`src/rtl/riscv_pkg.sv`:
```
// Shared RISC-V core definitions: writeback select codes and load funct3 encodings.
package riscv_pkg;

   typedef enum logic [2:0] {
      WB_PC4   = 3'b000,
      WB_ALU   = 3'b001,
      WB_AUIPC = 3'b010,
      WB_MEM   = 3'b011,
      WB_LUI   = 3'b111
   } wb_sel_e;

   localparam logic [2:0] F3_LB  = 3'b000;
   localparam logic [2:0] F3_LH  = 3'b001;
   localparam logic [2:0] F3_LW  = 3'b010;
   localparam logic [2:0] F3_LBU = 3'b100;
   localparam logic [2:0] F3_LHU = 3'b101;

endpackage

```
`src/rtl/load_align.sv`:
```
// Combinational load aligner: picks the addressed byte/halfword lane, extends it,
// and flags accesses that do not sit on their natural boundary.
module load_align
   import riscv_pkg::*;
(
   input  logic [31:0] i_raw,
   input  logic [1:0]  i_off,
   input  logic [2:0]  i_funct3,
   output logic [31:0] o_data,
   output logic        o_misaligned
);

   logic [7:0]  w_byte;
   logic [15:0] w_half;

   always_comb begin
      case (i_off)
         2'd0:    w_byte = i_raw[7:0];
         2'd1:    w_byte = i_raw[15:8];
         2'd2:    w_byte = i_raw[23:16];
         default: w_byte = i_raw[31:24];
      endcase
      w_half = i_off[1] ? i_raw[31:16] : i_raw[15:0];
   end

   always_comb begin
      o_data       = i_raw;
      o_misaligned = 1'b0;
      case (i_funct3)
         F3_LB:  o_data = {{24{w_byte[7]}}, w_byte};
         F3_LBU: o_data = {24'h0, w_byte};
         F3_LH: begin
            o_data       = {{16{w_half[15]}}, w_half};
            o_misaligned = i_off[0];
         end
         F3_LHU: begin
            o_data       = {16'h0, w_half};
            o_misaligned = i_off[0];
         end
         F3_LW:  o_misaligned = (i_off != 2'd0);
         // Unknown load sizes return the raw word and are treated as faulting.
         default: o_misaligned = 1'b1;
      endcase
   end

endmodule

```
`src/rtl/mem_wb_stage.sv`:
```
// MEM/WB pipeline register: aligns load data at capture, qualifies the register
// write, honours stall/flush, and counts instructions retiring out of WB.
module mem_wb_stage
   import riscv_pkg::*;
#(
   parameter int unsigned XLEN  = 32,
   parameter int unsigned CNT_W = 32
) (
   input  logic             clk,
   input  logic             rst,
   input  logic             stall,
   input  logic             flush,
   input  logic             in_valid,
   input  logic [XLEN-1:0]  in_pc,
   input  logic [XLEN-1:0]  in_imm,
   input  logic [XLEN-1:0]  in_alu_out,
   input  logic [XLEN-1:0]  in_mem_rdata,
   input  logic [2:0]       in_funct3,
   input  logic [4:0]       in_rd,
   input  logic             in_reg_write,
   input  logic [2:0]       in_wb_sel,
   output logic             wb_valid,
   output logic [XLEN-1:0]  wb_pc,
   output logic [XLEN-1:0]  wb_imm,
   output logic [XLEN-1:0]  wb_alu_out,
   output logic [XLEN-1:0]  wb_mem_data,
   output logic [4:0]       wb_rd,
   output logic             wb_reg_write,
   output logic [2:0]       wb_sel,
   output logic             wb_load_misaligned,
   output logic [CNT_W-1:0] instret
);

   logic [31:0] w_align_data;
   logic        w_align_mis;
   logic        w_is_load;
   logic        w_mis;

   load_align u_load_align (
      .i_raw        (in_mem_rdata),
      .i_off        (in_alu_out[1:0]),
      .i_funct3     (in_funct3),
      .o_data       (w_align_data),
      .o_misaligned (w_align_mis)
   );

   assign w_is_load = (in_wb_sel == WB_MEM);
   assign w_mis     = in_valid & w_is_load & w_align_mis;

   logic             r_valid;
   logic [XLEN-1:0]  r_pc;
   logic [XLEN-1:0]  r_imm;
   logic [XLEN-1:0]  r_alu_out;
   logic [XLEN-1:0]  r_mem_data;
   logic [4:0]       r_rd;
   logic             r_reg_write;
   logic [2:0]       r_sel;
   logic             r_mis;
   logic [CNT_W-1:0] r_instret;

   always_ff @(posedge clk) begin
      if (rst || flush) begin
         r_valid     <= 1'b0;
         r_pc        <= '0;
         r_imm       <= '0;
         r_alu_out   <= '0;
         r_mem_data  <= '0;
         r_rd        <= '0;
         r_reg_write <= 1'b0;
         r_sel       <= '0;
         r_mis       <= 1'b0;
      end else if (!stall) begin
         r_valid     <= in_valid;
         r_pc        <= in_pc;
         r_imm       <= in_imm;
         r_alu_out   <= in_alu_out;
         r_mem_data  <= w_is_load ? w_align_data : in_mem_rdata;
         r_rd        <= in_rd;
         r_reg_write <= in_valid & in_reg_write & (in_rd != 5'd0) & ~w_mis;
         r_sel       <= in_wb_sel;
         r_mis       <= w_mis;
      end
   end

   // Counts the instruction leaving WB, so a stalled one is counted once; flush does not clear it.
   always_ff @(posedge clk) begin
      if (rst)
         r_instret <= '0;
      else if (r_valid && !stall)
         r_instret <= r_instret + CNT_W'(1);
   end

   assign wb_valid           = r_valid;
   assign wb_pc              = r_pc;
   assign wb_imm             = r_imm;
   assign wb_alu_out         = r_alu_out;
   assign wb_mem_data        = r_mem_data;
   assign wb_rd              = r_rd;
   assign wb_reg_write       = r_reg_write;
   assign wb_sel             = r_sel;
   assign wb_load_misaligned = r_mis;
   assign instret            = r_instret;

endmodule

```
`config.mk`:
```
export PLATFORM = ihp-sg13g2
export DESIGN_NAME = mem_wb_stage
export DESIGN_NICKNAME = d
export VERILOG_FILES = /design/src/rtl/riscv_pkg.sv /design/src/rtl/load_align.sv /design/src/rtl/mem_wb_stage.sv
export SDC_FILE = /design/constraint.sdc
export NUM_CORES = 1
export LEC_CHECK = 0
export BUFFER_PORTS_ARGS = -buffer_cell sg13g2_buf_4
export CORE_MARGIN = 20
export CORE_UTILIZATION = 35
export DETAILED_ROUTE_END_ITERATION = 8
export PLACE_DENSITY = 0.67
export SLEW_MARGIN = 20
export SYNTH_ARGS = -nofsm -noshare
export SYNTH_HDL_FRONTEND = slang
export SYNTH_SLANG_ARGS = --single-unit
```
`constraint.sdc`:
```
create_clock -name clk -period 1.6 [get_ports clk]
set_input_delay 0.32 -clock clk [delete_from_list [all_inputs] [get_ports clk]]
set_output_delay 0.32 -clock clk [all_outputs]
set_load 0.01 [all_outputs]
```
==> results summary, run 1 <==
The run finished, with violations left. The checks that failed: max-fanout violations. The internal power consumption is 9340 uW. The count of clock tree sinks came out at 171. The final routed wire length divided by cell count came out at 28.0 um. The post-route non-filler standard cell count is 1421. The combinational share of power came out at 0.070. The detailed placer's ending HPWL came out at about 33 mm. The biggest cell delay along the critical path came out at 0.25 ns. Clock-pin slew was measured on the worst setup and hold paths at around 0.030 ns. The later pin in the worst-skew pair is clocked with a latency of 0.37 ns. In this run the tightest slew margin relative to its limit is 0.851. The max-fanout violation count is 1. Setup repair after global routing left no endpoint under its margin. The number of well taps is 0. The number of filler instances in the final layout came out at ~2300. The number of input and output port buffers inserted came out at around 320.

In this run, post-CTS hold repair placed 0 buffers. Adding up every negative setup slack in the final design gives 0 ns. The clock skew after layout came out at 0.00366 ns. The core region is 0.0411 mm2. The clock period could shrink to 1.35 ns. The library cell appearing most often on the critical path is sg13g2_buf_1. The share of total power dissipated in sequential elements is 0.534. The total iterations of the first detailed-routing run came out at 4.

The area of the mapped netlist came out at 0.0148 mm2. The global placement routability congestion came out at 0.604. Summing all multi-input logic gate instances after layout gives between 0.005 and 0.006 mm2. The global-route wire length before repair came out at 59.7 mm. The detailed router finished its first iteration with 337 violations.

The Metal4 track demand over resource in global routing came out at 0.000360. The effective utilization at floorplan came out at 0.359. Of the total power, the clock network draws 0.396. In this run the remaining antenna-violating nets after routing total 0. Dividing the detail-routed via count by the number of cells gives 5.27. The critical path goes through nand3_1 -> nor2_1 -> nand4_1 -> buf_1 -> buf_1 -> o21ai_1 -> a21oi_1. In this run the deepest clock path goes through 3 buffers. The share of the cycle needed by the critical path after routing is 0.842. The slowest stage of the critical path is the sg13g2_dfrbpq_1 cell. The most common library cell in the layout ignoring fill and taps is sg13g2_buf_4.

The gate count after technology mapping is 850. Of the total power, the share spent switching nets is 0.165. The die is 245 um tall. The leakage power is 1.33 uW. The share of post-route cells with drive strength above 1 came out at 0.269. The TritonCTS clock tree is done.

The routed layout has ~7500 vias. The worst setup path is launched from a flip-flop. In this run the post-CTS setup repair buffer count came out at 0. The root cell of the clock tree is sg13g2_buf_8.

The most utilized layer in the global route result is Metal2. The number of global-route vias before repair came out at 7983. The cell area power density is 501 mW/mm2.

The path depth of the worst reg2reg path is 7. The endpoint identified for the worst register-to-register timing path is instret[20]. The final count of pins violating max slew came out at 0.

The highest achievable clock rate is 0.743 GHz. The repair_antennas step left the layout with diodes totalling 0. The count of maximum capacitance violations came out at 0. The register-to-register setup slack came out at about 0.25 ns.

The largest net degree at the start of global routing came out at 17. In the layout the commonest cells are sg13g2_buf_4, sg13g2_dfrbpq_1, sg13g2_tiehi. The Metal2 capacity usage during global routing is 0.224.

In the final design database the tool counted 1557 nets. Summed over all nets, the switching power comes to 1840 uW. The min-delay analysis places its worst path in the category in2reg. At the pin with the least slew margin, the transition time is 0.374 ns. The maximum fanout along the worst path came out at 8. For this run, the number of Yosys warnings is 1.

The worst ir drop on vdd is 10.6 mV. The number of distinct standard cells referenced by the synthesized netlist came out at 35. The number of remaining DRC errors came out at 0. The count of final hold-check violations came to 0. The category of the worst setup path capture point is a flip-flop. The sequential cells in the finished layout cover a total of 0.00838 mm2. Measured along the x axis, the die boundary spans around 250 um. The reg-to-reg critical path startpoint is instret[11].

The combined buffer and inverter count along the critical path is 2. The post-detailed-routing wire length is slightly below 40 mm. The per-instance average area after synthesis is 17.4 um2. The cell total after placement came out at 1361.

The portion of the post-synthesis area used by sequential elements is 0.568. The worst setup path is of the reg2reg kind. Synthesis inferred 171 register bits. The area added between synthesis and finish came out at 51.1%. Among all flip-flop cells after synthesis, the most frequent one is sg13g2_dfrbpq_1. The number of buffers added by the clock tree synthesis step is 49. The deepest level of the CTS H-tree came out at 5.

The global routing Metal3 resource utilization came out at 0.137. The floorplan die area came out at about 0.060 mm2. The worst hold path terminates at instret[1]. The aggregate global-route resource usage is 0.0879. The required time reported for the critical path endpoint came out at 1.85 ns. The I/O pin count is 316. The number of setup violations in the final report came out at 0. The total overflow reported by the global router came out at 0. The initialized floorplan defines 53 standard-cell rows. The worst hold path stage count came out at 2.

The data arrival time of the worst path came out at 1.59 ns. Grouping stages by cell kind, the critical path spends the most delay in simple AND/OR/NAND/NOR gates. The number of resized instances in the post-cts repair step came out at 0. The initial antenna violation count is 0. In this run the most critical hold path is launched from rst.
==> power by group through the flow <==
stage               clock, uW  sequential (uW)  combinational (uW)
global placement            0             6020                 773
floorplan                   0             6030                 307
global route             4690             5970                 859
detailed placement          0             6020                 780
CTS                      4490             5970                 784
finish                   4420             5970                 785
==> state kept, by name, indices dropped and copies added, names as in the netlist <==
signal / flops
wb_imm: 32
wb_alu_out: 32
instret: 32
wb_mem_data: 32
wb_sel: 3
wb_rd: 5
wb_valid: 1
wb_load_misaligned: 1
wb_pc: 32
wb_reg_write: 1
==> synth_stat cells, drive strengths merged, types with 14 or more instances <==
library cell  number  area share
nand2b           115       0.071
inv               39       0.014
nand4             14       0.010
dfrbpq           171        0.57
o21ai             20       0.012
nand3             14      0.0086
nand2            148       0.073
a21oi            128       0.079
xor2              15       0.015
nor2              25       0.012
buf               69       0.038
a221oi            32       0.031
==> per-layer routing <==
| metal | vias up | routed length (um) |
|---|---|---|
| Metal3 | 74 | 17300 |
| Metal2 | 3443 | 22100 |
| Metal5 | - | 67 |
| Metal4 | 2 | 341 |
| Metal1 | 3974 | - |
==> area by class of cell <==
class	instances	area share
Clock buffer	49	0.0674
Clock inverter	11	0.00268
Inverter	39	0.00952
Multi-Input combinational cell	570	0.251
Sequential cell	171	0.376
Tie cell	171	0.0557
Timing Repair Buffer	410	0.238
==> worst reg2reg max path, stage delays in order (launching register included) <==
cell and delay (ns):
sg13g2_dfrbpq_1 0.25, sg13g2_nand3_1 0.18, sg13g2_nor2_1 0.19, sg13g2_nand4_1 0.15, sg13g2_buf_1 0.18, sg13g2_buf_1 0.11, sg13g2_o21ai_1 0.10, sg13g2_a21oi_1 0.07
==> kinds of logic (layout without fill, tap and decap cells) <==
family / after synthesis / count (layout) / share of synthesized area
flip-flops: 171 / 171 / 0.568
multiplexers: 11 / 11 / 0.0270
other: 1 / 171 / 0.000492
buffers and inverters: 108 / 509 / 0.0524
AND/OR/NAND/NOR: 351 / 351 / 0.204
XOR/XNOR: 20 / 20 / 0.0197
AO/OA/AOI/OAI: 188 / 188 / 0.129
==> stage by stage <==
stage | power [uW] | area (um2) | hold slack (ns) | util | worst slack, ns
after floorplan | 6340 | 16000 | 0.298 | - | 0.298
after global placement | 6790 | 20700 | 0.289 | 0.505 | 0.139
after detailed placement | 6800 | 20700 | 0.295 | 0.505 | 0.108
after CTS | 11200 | 22300 | 0.0804 | 0.543 | 0.244
after global routing | 11500 | 22300 | 0.0726 | 0.543 | 0.102
final | 11200 | 22300 | 0.0964 | 0.543 | 0.253
==> worst max-delay path by stage <==
stage | from | to | depth (start not counted)
2_1_floorplan | stall | instret[31] | 7
3_3_place_gp | stall | instret[29] | 8
3_5_place_dp | stall | instret[20] | 8
4_1_cts | wb_valid | instret[29] | 7
5_1_grt | instret[10] | instret[21] | 7
6_report | instret[11] | instret[20] | 7
Power figures use the tool's default switching activity.
==> inputs of run 2 (changes only) <==
- ABC_AREA: default -> 1
- PLACE_DENSITY: 0.67 -> 0.68
- clock period: 1.6 -> 1.35 ns (I/O delays scaled with it)
==> run 2 against run 1 <==
Effect of this change:
- the flow finishes with violations (max-fanout violations, negative setup slack)
- core utilization rose by 2.2 points
- first-iteration DRC count fell by 8.3%
- combinational power up 29%
- global-route usage is 0.061 points lower
- worst hold slack got worse by 0.028 ns
==> results summary, run 2 <==
The global-route wire length before repair was 58.7 mm (-1.8%). The reg-to-reg critical path startpoint is instret[0]. The clock transition time at the flip-flop clock pins of the worst setup and hold paths came out at 0.03 ns (about the same). The number of diodes added for antenna fixing came out at 0 (unchanged). The number of rows in the core area came to 53 (unchanged). In this run the worst hold path is classified as in2reg. The count of maximum capacitance violations is 0 (unchanged). The number of buffers added to fix hold violations after cts came out at 0 (unchanged).

The die span in y is 244 um (-0.71%). The per-instance average area after synthesis is 15.7 um2 (-9.7%). The total of flip-flops plus latches after synthesis came out at 171 (unchanged). Setup repair after global routing could not meet its margin everywhere. The library cell with the largest summed area after synthesis is sg13g2_dfrbpq_1. The global placement routability congestion came out at 0.571 (-5.5%). The root cell of the clock tree is sg13g2_buf_8. The maximum fanout along the worst path came to 3 (-5). The detailed placer's ending HPWL came out at 32.5 mm (-1.8%). The switching power came out at 2280 uW (+24%). The floorplan die area was 0.0593 mm2 (-1.4%).

The worst register-to-register path ends at instret[31]. The total number of nets in the final design came to 1719 (+10%). The leakage power was 1.27 uW (-4.4%). The final non-filler cell area came to 0.0230 mm2 (+3.2%).

The count of clock tree sinks is 171 (unchanged). The part of the total power dissipated in the clock network is 0.392 (-0.004). The number of filler instances in the final layout is 2277 (-1.3%). The path depth of the worst reg2reg path came out at 13 (+6). The area added between synthesis and finish is 58.5%.

The most frequent cell after synthesis is sg13g2_a21oi_1. The number of global-route vias before repair came out at 8228 (+3.1%). The share of post-route cells with drive strength above 1 is 0.283 (+0.0142). The internal power consumption is 11100 uW (+19%).

The post-detailed-routing wire length came out at 39.6 mm (-0.51%). After synthesis, the cell types taking the most area are sg13g2_dfrbpq_1, sg13g2_a21oi_1, sg13g2_o21ai_1. The routed length on Metal3 came out at 17.3 mm (+0.14%). The share of the cycle needed by the critical path after routing is 1.08 (+0.235).

The least setup slack across all paths after layout came out at -0.103 ns (-0.357 ns). The slew at the pin with the worst max-slew slack came out at 0.255 ns (-0.119 ns). The deepest clock path buffer count came out at 3 (unchanged). The sum of routed wire segments on Metal2 came out at 21.3 mm (-3.4%).

The most common library cell in the layout ignoring fill and taps is sg13g2_buf_4. The total power came out at 13400 uW (+20%). The max-fanout violation count is 1 (unchanged). Leaving out fill and tap cells, the most frequent cells in the layout are sg13g2_buf_4, sg13g2_a21oi_1, sg13g2_tiehi. The standard cell core area was 0.0407 mm2 (-0.94%). The run finished, with violations left. The final antenna-violating net count is 0 (unchanged). The number of input and output port buffers inserted is 315 (unchanged). The deepest level of the CTS H-tree is 5 (unchanged).

The total negative setup slack is -0.567 ns (-0.567 ns). The number of remaining DRC errors came out at 0 (unchanged). The number of buffers added by the clock tree synthesis step came out at 49 (unchanged). The number of setup violations in the final report came to 10 (+10).

The register-to-register setup slack is -0.10 ns (-0.36 ns). The most critical setup path has its endpoint at instret[31]. The data arrival time of the worst path came out at 1.70 ns (+0.11 ns).

The aggregate global-route resource usage came out at 0.0873 (-0.000606). The detailed-routed wire length on Metal4 came to 900 um (+160%). The instance area at placement is 0.0212 mm2 (+2.4%). The top-area cell type share of the netlist area is 0.577 (+0.00978).

The final routed wire length divided by cell count came to 25.0 um (-11%). The effective utilization at floorplan was 0.357 (-0.00276). The initial antenna violation count is 0 (unchanged). The worst setup path is captured at a flip-flop. The total iterations of the first detailed-routing run came to 4 (unchanged). The final reports fail on max-fanout violations, negative setup slack.

The worst ir drop on vdd is 11.2 mV (+5.0%). The number of well taps is 0 (unchanged). The final count of pins violating max slew came out at 0 (unchanged). The total overflow reported by the global router is 0 (unchanged). The portion of the post-synthesis area used by sequential elements came out at 0.577 (+0.00978). The critical path launch point type is a flip-flop. The width of the chip is 244 um (-0.71%). The clock skew after layout is 0.00576 ns (+0.00211 ns). The critical path start-end classification is reg2reg. Tracing the worst setup path back leads to its startpoint at instret[0]. The switching share of power is 0.170 (+0.00581). The final period demand of the worst path came out at 1.45 ns (+0.107 ns). The gate count after technology mapping came out at 925 (+8.8%). The via total after detailed routing is 7917 (+5.7%).

The highest achievable clock rate was 0.688 GHz (-7.3%). The warning count from the yosys run is 1 (unchanged). The predominant post-synthesis flop cell is sg13g2_dfrbpq_1. The combinational share of power was 0.075 (+0.005). The largest net degree at the start of global routing is 17 (unchanged). The count of final hold-check violations is 0 (unchanged). The average vias per placed instance is 5.00 (-5.2%). The latest clock arrival within the worst-skew pair is 0.37 ns (about the same).

The I/O pin count came to 316 (unchanged). The number of distinct standard cells referenced by the synthesized netlist came out at 25 (-29%). The area of the mapped netlist is 0.0145 mm2 (-1.7%). The DRC marker count from the first detailed-route iteration came out at 309 (-8.3%). By count the netlist is led by sg13g2_a21oi_1, sg13g2_dfrbpq_1, sg13g2_o21ai_1.

The cell area power density came to 582 mW/mm2 (+16%). The relative slew slack came out at 0.898 (+0.0475). The part of the power in registers is 0.532 (-0.002).

The required time reported for the critical path endpoint was 1.60 ns (-0.25 ns). The TritonCTS clock tree is done.
==> run 2: changes by cell type after synthesis, moves of 19 or more <==
cell / before / now
sg13g2_o21ai_1: 20 / 169
sg13g2_inv_1: 39 / 153
sg13g2_nand2b_1: 115 / 3
sg13g2_nand2_1: 148 / 56
sg13g2_a21oi_1: 127 / 176
sg13g2_a221oi_1: 32 / 1
sg13g2_nor3_1: 4 / 28
sg13g2_nor2_1: 25 / 44
==> run 2: metrics by stage <==
step	setup slack, ns	util	cells	hold slack [ns]
CTS	-0.106	0.563	1580	0.0329
global placement	-0.227	0.522	1513	0.298
floorplan	-0.266	-	1095	0.304
finish	-0.103	0.566	1583	0.0679
global route	-0.275	0.566	1583	0.0354
detailed placement	-0.258	0.522	1514	0.305
==> run 2: worst min path at each step <==
stage / from / end / slack, ns / cells after the start
floorplan: instret[17] / instret[17] / 0.30 / 2
global placement: wb_reg_write / wb_reg_write / 0.30 / 2
detailed placement: wb_reg_write / wb_reg_write / 0.30 / 2
CTS: rst / instret[15] / 0.03 / 2
global route: rst / instret[15] / 0.04 / 2
finish: rst / instret[15] / 0.07 / 2
==> run 2: cell families (layout without fill, tap and decap cells) <==
logic type	after synthesis	count (layout)	synth area share
DFF	171	171	0.577
buffers and inverters	217	705	0.0910
xor gates and xnor gates	1	1	0.00100
and+or+nand+nor	175	175	0.101
AOI/OAI and AO/OA	360	360	0.229
other	1	171	0.000500
==> run 2: power by group through the flow <==
stage               logic (uW)  clock network, uW  registers, uW
floorplan                  365                  0           7200
global placement           987                  0           7180
detailed placement        1000                  0           7180
CTS                       1010               5360           7120
global route              1110               5580           7130
finish                    1010               5250           7120
==> run 2: cell type report <==
cell class / count / area [um2] / share of cell area
Tie cell: 171 / 1240 / 0.0539
Timing Repair Buffer: 490 / 6010 / 0.261
Inverter: 155 / 875 / 0.0380
Clock inverter: 11 / 59.9 / 0.00260
Multi-Input combinational cell: 536 / 4930 / 0.214
Clock buffer: 49 / 1500 / 0.0654
Sequential cell: 171 / 8380 / 0.364
==> run 2: critical path: stages, from the launching register on <==
cell             delay (ns)
sg13g2_dfrbpq_2        0.19
sg13g2_nand2_2         0.05
sg13g2_nor2_2          0.07
sg13g2_nand2_2         0.09
sg13g2_inv_4           0.03
sg13g2_nand4_1         0.11
sg13g2_buf_2           0.11
sg13g2_nor3_2          0.08
sg13g2_nand4_1         0.16
sg13g2_nor3_2          0.13
sg13g2_nand3_1         0.12
sg13g2_nand2_1         0.07
sg13g2_nand2_2         0.05
sg13g2_nor2b_2         0.05
==> run 2: repair_timing <==
item / CTS / global route
gates cloned: 0 / 0
pin swaps: 9 / 9
setup buffers: 6 / 6
endpoints found under the setup margin: 12 / 18
resized for setup: 12 / 30
==> run 2: metal layers <==
layer   up-vias  GRT usage  part of all wire
Metal5        -          0           0.00066
Metal4        2   0.000743             0.023
Metal3      132      0.136              0.44
Metal2     3468      0.221              0.54
Metal1     4315          -                 -
==> inputs of run 3 (changes only) <==
- CELL_PAD_IN_SITES_DETAIL_PLACEMENT: default -> 1
- CELL_PAD_IN_SITES_GLOBAL_PLACEMENT: default -> 1
- CTS_CLUSTER_SIZE: default -> 4
- PLACE_DENSITY: 0.68 -> 0.83
==> run 3 against run 2 <==
Effect of this change:
- the flow still finishes with violations (max-fanout violations, negative setup slack)
- first-iteration DRC count is 1.6% lower
- final area is 0.69% higher
- total power is 0.64% higher
- non-clock buffer count is 5 higher
- core utilization is 0.39 points higher
- critical path depth is 1 higher
- worst setup slack worse by 0.12 ns
- combinational power hardly changed
- critical endpoint is now instret[15]
- highest routed layer is now Metal4
==> results summary, run 3 (same netlist as run 2, synthesis figures left out) <==
The critical path goes through nand2_2 -> nor2_2 -> nand2_2 -> nor2_2 -> nand2_2 -> inv_2 -> nand2_2 -> nor3_2 -> nand4_1 -> nor2_2 -> nand2_2 -> nor2b_2 -> nor2_1 -> nor3_1. The required time reported for the critical path endpoint came out at 1.56 ns (-0.04 ns). The worst-path cell with the longest stage delay is sg13g2_dfrbpq_2.

The global placement routability congestion is 0.569 (-0.32%). The count of maximum capacitance violations is 0 (unchanged). The global-route wire length before repair came out at 66.2 mm (+13%). The share of the cycle needed by the critical path after routing is 1.16 (+0.0882).

The number of filler instances in the final layout came out at 2800 (+23%). The final routed wire length divided by cell count came to 28.7 um (+15%). The leakage power came to 1.10 uW (-13%).

The number of well taps came out at 0 (unchanged). The relative slew slack is 0.904 (+0.00607). The tree is rooted in a sg13g2_buf_8. The clock skew after layout came to 0.00999 ns (+0.00423 ns).

The instance area at placement came out at 0.0212 mm2 (-0.22%). The count of final hold-check violations is 0 (unchanged). The average vias per placed instance is 5.21 (+4.1%).

The number of input and output port buffers inserted is 315 (unchanged). The DRC marker count from the first detailed-route iteration is 304 (-1.6%). The total iterations of the first detailed-routing run is 4 (unchanged). The critical path launch point type is a flip-flop.

The detailed placer's ending HPWL came out at 35.9 mm (+10%). The least setup slack across all paths after layout is -0.222 ns (-0.119 ns). The pre-CTS setup slack is -0.287 ns (-0.0297 ns). The sum of routed wire segments on Metal2 is 26.3 mm (+23%). The max-fanout violation count was 1 (unchanged). The number of diodes added for antenna fixing is 0 (unchanged). The highest achievable clock rate is 0.636 GHz (-7.6%). The final period demand of the worst path came out at 1.57 ns (+0.119 ns).

The count of clock tree sinks is 171 (unchanged). The total overflow reported by the global router came out at 0 (unchanged). The final antenna-violating net count is 0 (unchanged).

The TritonCTS clock tree is done. The number of rows in the core area is 53 (unchanged). The aggregate global-route resource usage is 0.0989 (+0.0116). The number of setup violations in the final report is 14 (+4). The width of the chip is 244 um (unchanged). The via total after detailed routing is 8266 (+4.4%).

The total negative setup slack is -1.75 ns (-1.18 ns). The biggest cell delay along the critical path is 0.19 ns (about the same). The die span in y came to 244 um (unchanged). The standard cell core area is 0.0407 mm2 (unchanged).

The routed length on Metal3 came out at 18.4 mm (+6.3%). The number of global-route vias before repair is 8830 (+7.3%). Setup repair after global routing could not meet its margin everywhere. The cell total after placement is 1507 (-0.46%). The maximum fanout along the worst path was 4 (+1). The latest clock arrival within the worst-skew pair came to 0.37 ns (about the same). The share of post-route cells with drive strength above 1 came out at 0.298 (+0.0149). The cell area power density came to 582 mW/mm2 (about the same). The run finished, with violations left. The tightest min-delay check is of the in2reg type. The deepest level of the CTS H-tree came out at 5 (unchanged). The most numerous cell type found on the critical path is sg13g2_nand2_2. The data arrival time of the worst path is 1.78 ns (+0.08 ns). The worst setup path is of the reg2reg kind. The number of buffers added by the clock tree synthesis step came to 49 (unchanged). The post-detailed-routing wire length was 45.6 mm (+15%). The final non-filler cell area came out at 0.0232 mm2 (+0.69%).

The effective utilization at floorplan came out at 0.357 (unchanged). The clock transition time at the flip-flop clock pins of the worst setup and hold paths came to 0.03 ns (about the same). The number of remaining DRC errors came to 0 (unchanged). The detailed-routed wire length on Metal4 is 828 um (-8.0%). The I/O pin count came out at 316 (unchanged). The number of buffers added to fix hold violations after cts came out at 0 (unchanged). The post-route non-filler standard cell count is 1588 (+0.32%). The slew at the pin with the worst max-slew slack came out at 0.240 ns (-0.0152 ns). The total power came out at 13500 uW (+0.64%).

The area added between synthesis and finish is 59.6%. The total number of nets in the final design came out at 1724 (+0.29%). The floorplan die area is 0.0593 mm2 (unchanged). The largest net degree at the start of global routing came out at 17 (unchanged). The initial antenna violation count came to 0 (unchanged). The worst setup path is captured at a flip-flop. The final count of pins violating max slew is 0 (unchanged). The checks that failed: max-fanout violations, negative setup slack.

The deepest clock path buffer count is 3 (unchanged). The worst ir drop on vdd is 15.9 mV (+42%). Leaving out fill and tap cells, the most frequent cell in the layout is sg13g2_buf_4.

In the layout the commonest cells are sg13g2_buf_4, sg13g2_a21oi_1, sg13g2_tiehi.
run 3: cell types whose count changed in the layout (fill, tap and decap cells not counted), sizes merged:
| cell | before | now |
|---|---|---|
| buf | 539 | 544 |
run 3: repair_timing:
action | 4_1_cts | 5_1_grt
gates resized for setup | 19 | 46
pin swaps | 15 | 20
setup buffers | 19 | 14
hold endpoints to repair | 0 | 0
setup endpoints to repair | 13 | 25
run 3: final cells by class:
type,count,area (um2),area share
clock buffers,49,1500,0.0649
repair buffers,495,6100,0.263
inverters,155,887,0.0383
tie cells,171,1240,0.0536
clock inverters,11,59.9,0.00258
flip-flops and latches,171,8390,0.362
multi-input cells,536,4980,0.215
run 3: critical path: cells and delay by family, from the launching register on:
family | cells | cell delay, ns
buf+inv | 1 | 0.04
flops | 1 | 0.19
simple gates | 13 | 1.17
run 3: power breakdown:
| part | switching [uW] | internal (uW) | total (uW) |
|---|---|---|---|
| registers | 66.7 | 7060 | 7130 |
| clock network | 1760 | 3540 | 5310 |
| logic | 532 | 505 | 1040 |
| total | 2360 | 11100 | 13500 |
run 3: routing by layer:
metal	part of all wire	track usage	vias up
Metal3	0.40	0.143	119
Metal2	0.58	0.263	3822
Metal4	0.018	0.00230	0
Metal5	0	0	-
Metal1	-	-	4325
run 3: through the flow:
| stage | util | hold slack, ns |
|---|---|---|
| final | 0.569 | 0.0647 |
| after global routing | 0.569 | 0.0373 |
| after detailed placement | 0.521 | 0.320 |
| after global placement | 0.521 | 0.298 |
| after CTS | 0.564 | 0.0373 |
| after floorplan | - | 0.304 |
run 3: path summary, 6_finish.rpt:
path | startpoint | endpoint | slack [ns] | depth (start not counted)
max | instret[0] | instret[15] | -0.22 | 14
min | in_pc[11] | wb_pc[11] | 0.06 | 3
max reg2reg | instret[0] | instret[15] | -0.22 | 14
min reg2reg | wb_reg_write | wb_reg_write | 0.33 | 2
